$ cat src/rtl/param_sync_fifo.sv
// rtl/param_sync_fifo.sv - parameterised single-clock FIFO with registered read data and status flags
module param_sync_fifo #(
   parameter int DATA_WIDTH = 8,
   parameter int DEPTH      = 16,
   parameter int AF_THRESH  = DEPTH - 2,
   parameter int AE_THRESH  = 2
) (
   input  logic                    clk,
   input  logic                    rst,
   input  logic [DATA_WIDTH-1:0]   din,
   input  logic                    wr_en,
   input  logic                    rd_en,
   output logic [DATA_WIDTH-1:0]   dout,
   output logic                    valid,
   output logic                    full,
   output logic                    empty,
   output logic                    almost_full,
   output logic                    almost_empty,
   output logic [$clog2(DEPTH):0]  data_count,
   output logic                    overflow,
   output logic                    underflow
);

   localparam int AW = $clog2(DEPTH);
   localparam int CW = AW + 1;
   localparam logic [CW-1:0] DEPTH_C = CW'(DEPTH);
   localparam logic [CW-1:0] AF_C    = CW'(AF_THRESH);
   localparam logic [CW-1:0] AE_C    = CW'(AE_THRESH);

   logic [DATA_WIDTH-1:0] mem [DEPTH];
   logic [AW-1:0]         wr_ptr;
   logic [AW-1:0]         rd_ptr;
   logic                  rd_acc;
   logic                  wr_acc;

   // A full FIFO still takes a write when a read frees a slot on the same edge.
   assign rd_acc = rd_en && !empty;
   assign wr_acc = wr_en && (!full || rd_acc);

   assign full         = (data_count == DEPTH_C);
   assign empty        = (data_count == '0);
   assign almost_full  = (data_count >= AF_C);
   assign almost_empty = (data_count <= AE_C);

   // Storage is not reset; only the pointers and count define what is held.
   always_ff @(posedge clk) begin
      if (wr_acc && !rst) begin
         mem[wr_ptr] <= din;
      end
   end

   always_ff @(posedge clk or posedge rst) begin
      if (rst) begin
         wr_ptr     <= '0;
         rd_ptr     <= '0;
         data_count <= '0;
         dout       <= '0;
         valid      <= 1'b0;
         overflow   <= 1'b0;
         underflow  <= 1'b0;
      end else begin
         valid     <= rd_acc;
         overflow  <= wr_en && full && !rd_acc;
         underflow <= rd_en && empty;
         if (wr_acc) begin
            wr_ptr <= wr_ptr + AW'(1);
         end
         if (rd_acc) begin
            dout   <= mem[rd_ptr];
            rd_ptr <= rd_ptr + AW'(1);
         end
         if (wr_acc && !rd_acc) begin
            data_count <= data_count + CW'(1);
         end else if (rd_acc && !wr_acc) begin
            data_count <= data_count - CW'(1);
         end
      end
   end

endmodule
$ cat config.mk
export PLATFORM = asap7
export DESIGN_NAME = param_sync_fifo
export DESIGN_NICKNAME = d
export VERILOG_FILES = /design/src/rtl/param_sync_fifo.sv
export SDC_FILE = /design/constraint.sdc
export NUM_CORES = 1
export LEC_CHECK = 0
export ABC_AREA = 1
export BUFFER_PORTS_ARGS = -buffer_cell BUFx2_ASAP7_75t_R
export CAP_MARGIN = 10
export CELL_PAD_IN_SITES_DETAIL_PLACEMENT = 1
export CELL_PAD_IN_SITES_GLOBAL_PLACEMENT = 1
export CORE_ASPECT_RATIO = 0.75
export CORE_MARGIN = 1.5
export CORE_UTILIZATION = 40
export CORNER = WC
export DETAILED_ROUTE_END_ITERATION = 16
export GPL_TIMING_DRIVEN = 0
export PLACE_DENSITY = 0.75
export SKIP_LAST_GASP = 1
export SLEW_MARGIN = 20
export SYNTH_ARGS = -nofsm -noshare
export SYNTH_HDL_FRONTEND = slang
export SYNTH_SLANG_ARGS = --single-unit
$ cat constraint.sdc
# times in ps, capacitances in fF
create_clock -name clk -period 1590 [get_ports clk]
set_clock_uncertainty 20 [all_clocks]
set_input_delay 318 -clock clk [delete_from_list [all_inputs] [get_ports clk]]
set_output_delay 318 -clock clk [all_outputs]
set_load 0.5 [all_outputs]
==> run metrics, run 1 <==
status completed; Crit path buffers/inverters 2; RePlAce Congestion 0.588; fmax 1260 MHz; delay of the slowest critical-path stage 129 ps; post-synthesis cell count 888; Final min period 794 ps; Critical Path, Cell by Cell NAND2x1 -> INVx1 -> NAND2x1 -> NOR2x1 -> BUFx2; ranking of synthesized cells by area DFFHQNx1 32%, OAI21x1 21%, DFFASRHQNx1 7.7%; final hold viol count 0; Max Root-Sink Buffers 2; GRT overflow 0; max-cap violations 0; Worst-path clk slew 24 ps; Max FO, Critical Path 5; pwr dens 4320 nW/um^2; routing usage on M2 0.237; final net count 975; busiest layer in global routing M2; placed cells 1051; Clk Latency, worst-skew pair 128 ps; most frequent cells in the layout 210 x OAI21x1, 134 x INVx1, 128 x DFFHQNx1; Routed WL per cell 2.78 um; Starting DRT DRC Count 171; Util after Layout 0.453; max_slew headroom 0.445; ANT cells 0; detailed-route DRC error count 0; HPWL after DPL 2230 um; Lkg Pwr 1500 nW; DIE WIDTH 22.8 um; final std cells w/o fill 1082; CP Launch Type register; CP Data Required Time 1252 ps; Hold Buf Count CTS 0; DR vias 8254; Final Slew Violations 0; worst min path class register to register; Core ar. 288 um^2; critical path endpoint category output pin; first-pass GRT wire length 4460 um; Rows 54; Ys Warns 1; CP delay by family, top simple AND/OR/NAND/NOR gates; commonest non-fill, non-tap cell in the layout OAI21x1; post-synth cell types 24; layout cell share with drive strength beyond 1 0.260; clk sink count 152; setup violators final 0; CTS Buf Count 17; Final ANT Viol Nets 0; fillers 1792; final wirelength 3000 um; Synth top area share 0.317; Pwr Total 0.000563 W; fin crit share 0.499; most used cell, CP NAND2x1; IO buf count 31; GRT Total Usage 0.0901; sequential area share after synthesis 0.394; vias per inst 7.63; DRT Pass-1 Iters 3; Peak VDD IR 1.14 mV; die height 17.9 um; total negative slack 0 ps; initial core utilization 0.409; CTS tree built; Die ar. 407 um^2; M3 Use GR 0.164; vias in the first global route 7558; FF+latch count, synth 152; H-Tree Depth 4; synthesis-to-layout area growth 10.8%; Synth area leader DFFHQNx1; mapped cell area 118 um^2; measured slew at the worst slew-check pin 178 ps; WP data arrival 456 ps; largest net degree at the start of global routing 17; unrepaired setup endpoints after global routing false; routing usage on M4 0.0203; WS Path Type register to output pin; Resized Gates After CTS 0; synthesized area per cell 0.133 um^2; num ports 32; Root Buffer BUFx4; post-CTS setup buffers 0; Slowest cell on crit path DFFASRHQNx1
-- cell type report --
class / count / area (um^2) / share of cell area
clock buffer: 30 / 6.01 / 0.0460
tap: 108 / 3.15 / 0.0241
buffer: 78 / 9.21 / 0.0706
sequential: 152 / 46.4 / 0.356
inverter: 135 / 5.92 / 0.0454
clock inverter: 1 / 0.0729 / 0.000559
multi-input combinational: 522 / 56.2 / 0.430
tie: 24 / 1.05 / 0.00805
timing repair buffer: 32 / 2.46 / 0.0189
-- path summary, 6_finish.rpt --
path | slack, ps | endpoint | startpoint | cells past startpoint
max | 796 | empty | data_count[2] | 5
min | 71 | mem[9][3] | mem[9][3] | 3
max reg2reg | 963 | data_count[3] | data_count[2] | 11
min reg2reg | 71 | mem[9][3] | mem[9][3] | 3
max in group asynchronous | 1256 | rd_ptr[0] | rst | 3
min in group asynchronous | 187 | data_count[2] | rst | 2
-- cells by family (layout without fill, tap and decap cells) --
family | count (synthesis) | in the layout | synth area share
other | 1 | 24 | 0.000371
and+or+nand+nor | 121 | 121 | 0.0967
DFF | 152 | 152 | 0.394
buffers and inverters | 213 | 276 | 0.128
AOI/OAI and AO/OA | 387 | 387 | 0.361
xor gates and xnor gates | 13 | 13 | 0.0177
adders and majority gates | 1 | 1 | 0.00173
-- registers in the layout, summed over array words and instances, names as in the netlist --
name,flops
underflow,1
overflow,1
rd_ptr,4
data_count,5
mem,128
dout,8
valid,1
wr_ptr,4
-- Yosys cell counts --
library cell and count:
OAI21x1 210, INVx1 135, DFFHQNx1 128, OA21x2 82
AO21x1 50, AOI21x1 45, NAND2x1 43, BUFx2 37
OR3x1 31, DFFASRHQNx1 24, BUFx12f 13, NOR2x1 13
XOR2x2 13, OR4x1 12, BUFx3 10, AND2x2 9
BUFx4 9, BUFx6f 9, NAND2x2 6, AND3x1 5
FAx1 1, NAND3x1 1, NOR3x2 1, TIEHIx1 1
-- per-layer routing --
metal	share of wire	wire, um	up-vias
M1	-	-	3030
M2	0.46	1370	4810
M3	0.45	1340	360
M4	0.077	232	54
M5	0.020	59	0
M6	0	0	0
M7	0	0	-
-- worst reg2reg max path, stage by stage, from the launching register on --
cell and delay (ps):
DFFASRHQNx1 129, NAND2x1 61, INVx1 32, NAND2x1 39
OAI21x1 53, NAND2x1 50, INVx1 35, FAx1 47
INVx1 22, AND3x1 28, AO21x1 35, XOR2x2 49
-- through the flow --
| step | instance area [um^2] | hold WS, ps | worst slack (ps) |
|---|---|---|---|
| final | 130 | 70.9 | 796 |
| after floorplan | 119 | 67.4 | 870 |
| after global placement | 124 | 69.3 | 759 |
| after detailed placement | 124 | 71.4 | 839 |
| after CTS | 130 | 71.6 | 792 |
| after global routing | 130 | 74.5 | 775 |
-- power breakdown --
group          internal (W)  switching, W
combinational      0.000119      0.000153
clock             0.0000611     0.0000343
sequential         0.000169     0.0000257
(Power assumes the default switching activity.)
==> run 2: changes to the inputs <==
ABC_AREA = 0   (was 1)
PLACE_DENSITY = 0.76   (was 0.75)
clock period = 810 ps   (was 1590 ps; I/O delays follow)
==> run metrics, run 2 <==
ANT cells 0 (unchanged); Final min period 635 ps; Hold Buf Count CTS 0 (unchanged); final wirelength 2930 um (was 3000 um); synthesized area per cell 0.124 um^2 (was 0.133 um^2); WS Path Type register to register (was register to output pin); DR vias 8038 (was 8254); post-CTS setup buffers 0 (unchanged); Lkg Pwr 1320 nW (was 1500 nW); Ys Warns 1 (unchanged); num ports 32 (unchanged); vias per inst 7.57 (was 7.63); DRT Pass-1 Iters 4 (was 3); Slowest cell on crit path DFFASRHQNx1 (unchanged); Most flops, register mem (unchanged); Synth top cells by count 190 x AO21x1, 156 x INVx1, 130 x AND3x1 (was 210 x OAI21x1, 135 x INVx1, 128 x DFFHQNx1); RePlAce Congestion 0.656 (was 0.588); dpl ws 151 ps (was 839 ps); mapped cell area 108 um^2 (was 118 um^2); Fin Hold WS 34.1 ps (was 70.9 ps); CP Launch Type register (unchanged); Max Root-Sink Buffers 2 (unchanged); ranking of synthesized cells by area DFFHQNx1 35%, AO21x1 15%, AND3x1 11% (was DFFHQNx1 32%, OAI21x1 21%, DFFASRHQNx1 7.7%); CTS tree built (unchanged); max-cap violations 0 (unchanged); reg2reg start data_count[2] (unchanged); unrepaired setup endpoints after global routing false (unchanged); commonest non-fill, non-tap cell in the layout AO21x1 (was OAI21x1); critical path endpoint category register (was output pin); final std cells w/o fill 1062 (was 1082); Peak VDD IR 2.04 mV (was 1.14 mV); cell area after layout 121 um^2 (was 130 um^2); status completed (unchanged); final net count 958 (was 975); GRT Total Usage 0.0930 (was 0.0901); most frequent cell after synthesis AO21x1 (was OAI21x1); Worst-path clk slew 27 ps (was 24 ps); IO buf count 30 (was 31); Synth area leader DFFHQNx1 (unchanged); HPWL after DPL 2110 um (was 2230 um); Routed WL per cell 2.76 um (was 2.78 um); initial core utilization 0.406 (was 0.409); placed cells 1030 (was 1051); Max FO, Critical Path 8 (was 5); Final Slew Violations 0 (unchanged); Rows 52 (was 54); Critical Path, Cell by Cell AND5x2 -> OR2x2 -> BUFx3 -> INVx2 -> NOR2x1 -> MAJx2 -> FAx1 -> OR4x1 -> OA31x2 -> XNOR2x2 (was NAND2x1 -> INVx1 -> NAND2x1 -> NOR2x1 -> BUFx2); Resized Gates After CTS 0 (unchanged); vias in the first global route 7316 (was 7558); die height 17.2 um (was 17.9 um); worst min path class input port to asynchronous set/reset pin (was register to register); async set-reset flop share out of synthesis 0.158 (unchanged); Final ANT Viol Nets 0 (unchanged); final hold viol count 0 (unchanged); clk sink count 152 (unchanged); FF+latch count, synth 152 (unchanged); Regs by FF count mem x128, dout x8, data_count x5 (unchanged); WP data arrival 716 ps (was 456 ps); pwr dens 7920 nW/um^2 (was 4320 nW/um^2); post-synth cell types 29 (was 24); sequential area share after synthesis 0.430 (was 0.394); DIE WIDTH 22.0 um (was 22.8 um); max reg flops 128 (unchanged); Synth top area share 0.345 (was 0.317); GRT overflow 0 (unchanged); Area after DPL 115 um^2 (was 124 um^2); first-pass GRT wire length 4280 um (was 4460 um); ys flop type DFFHQNx1 (unchanged); largest net degree at the start of global routing 17 (unchanged); post-synthesis cell count 872 (was 888); detailed-route DRC error count 0 (unchanged); delay of the slowest critical-path stage 123 ps (was 129 ps); CTS Buf Count 17 (unchanged); measured slew at the worst slew-check pin 230 ps (was 178 ps); Root Buffer BUFx4 (unchanged); layout cell share with drive strength beyond 1 0.242 (was 0.260); setup violators final 0 (unchanged); total negative slack 0 ps (unchanged); fin crit share 0.784; max_slew headroom 0.281 (was 0.445); CP Launch Point data_count[2] (unchanged); Die ar. 379 um^2 (was 407 um^2); Starting DRT DRC Count 167 (was 171); Core ar. 266 um^2 (was 288 um^2); fmax 1570 MHz; CP Data Required Time 891 ps (was 1252 ps); H-Tree Depth 4 (unchanged); most frequent cells in the layout 190 x AO21x1, 155 x INVx1, 130 x AND3x1 (was 210 x OAI21x1, 134 x INVx1, 128 x DFFHQNx1); Final WS setup 175 ps (was 796 ps); synthesis-to-layout area growth 11.7% (was 10.8%); Clk Latency, worst-skew pair 129 ps (was 128 ps)
==> run 2: changes by cell type after synthesis, sizes merged, moves of 31 or more <==
cell | previous run | this run
AOI21 | 45 | 0
OA21 | 82 | 3
OAI21 | 210 | 2
NAND2 | 49 | 18
AO21 | 50 | 190
AND3 | 5 | 130
AND2 | 9 | 65
==> run 2: cell families after synthesis <==
| kind of cell | count (synthesis) | share of synthesized area |
|---|---|---|
| adder cells (fa/ha/maj) | 2 | 0.00310 |
| buffers and inverters | 221 | 0.109 |
| AND/OR/NAND/NOR | 239 | 0.197 |
| XOR/XNOR | 9 | 0.0134 |
| other | 1 | 0.000405 |
| flip-flops | 152 | 0.430 |
| AO/OA/AOI/OAI | 248 | 0.248 |
==> run 2: per-stage QoR <==
step,power [W],utilization
after floorplan,0.000701,-
after global placement,0.000784,0.429
after detailed placement,0.000788,0.430
after CTS,0.000954,0.454
after global routing,0.000985,0.454
final,0.000956,0.454
==> run 2: per-layer routing <==
metal / wire (um) / vias up / global-route usage
M6: 0 / 0 / 0
M4: 315 / 69 / 0.0271
M1: - / 3025 / -
M5: 64 / 0 / 0.0205
M7: 0 / - / 0
M2: 1250 / 4465 / 0.238
M3: 1300 / 479 / 0.169
==> run 2: where the power goes <==
part | leakage [nW] | total [W] | internal, W | switching (W)
sequential | 422 | 0.000364 | 0.000316 | 0.0000468
clock | 107 | 0.000169 | 0.0000913 | 0.0000780
combinational | 796 | 0.000423 | 0.000203 | 0.000219
==> run 2: cell type report <==
type | count | area (um^2)
Clock buffer | 20 | 4.13
Multi-Input combinational cell | 498 | 49.8
Buffer | 64 | 4.93
Fill cell | 1741 | 145
Timing Repair Buffer | 31 | 2.39
Inverter | 157 | 6.90
Clock inverter | 12 | 2.08
Tap cell | 104 | 3.03
Tie cell | 24 | 1.05
Sequential cell | 152 | 46.4
==> run 2: path summary, 6_finish.rpt <==
| check | end | slack (ps) | cells after the start |
|---|---|---|---|
| worst max-delay path | data_count[3] | 175 | 10 |
| worst min-delay path | wr_ptr[0] | 34 | 2 |
| worst max register to register | data_count[3] | 175 | 10 |
| worst min register to register | mem[12][1] | 79 | 2 |
| max in group asynchronous | dout[2] | 631 | 3 |
| min in group clk | overflow | 52 | 2 |
==> run 2: critical path: cells and delay by family (launching register included) <==
| kind | cells | cell delay [ps] |
|---|---|---|
| adder cells (fa/ha/maj) | 2 | 78 |
| XOR/XNOR | 1 | 43 |
| AO/OA/AOI/OAI | 1 | 44 |
| AND/OR/NAND/NOR | 4 | 221 |
| flip-flops | 1 | 123 |
| buffers and inverters | 2 | 78 |
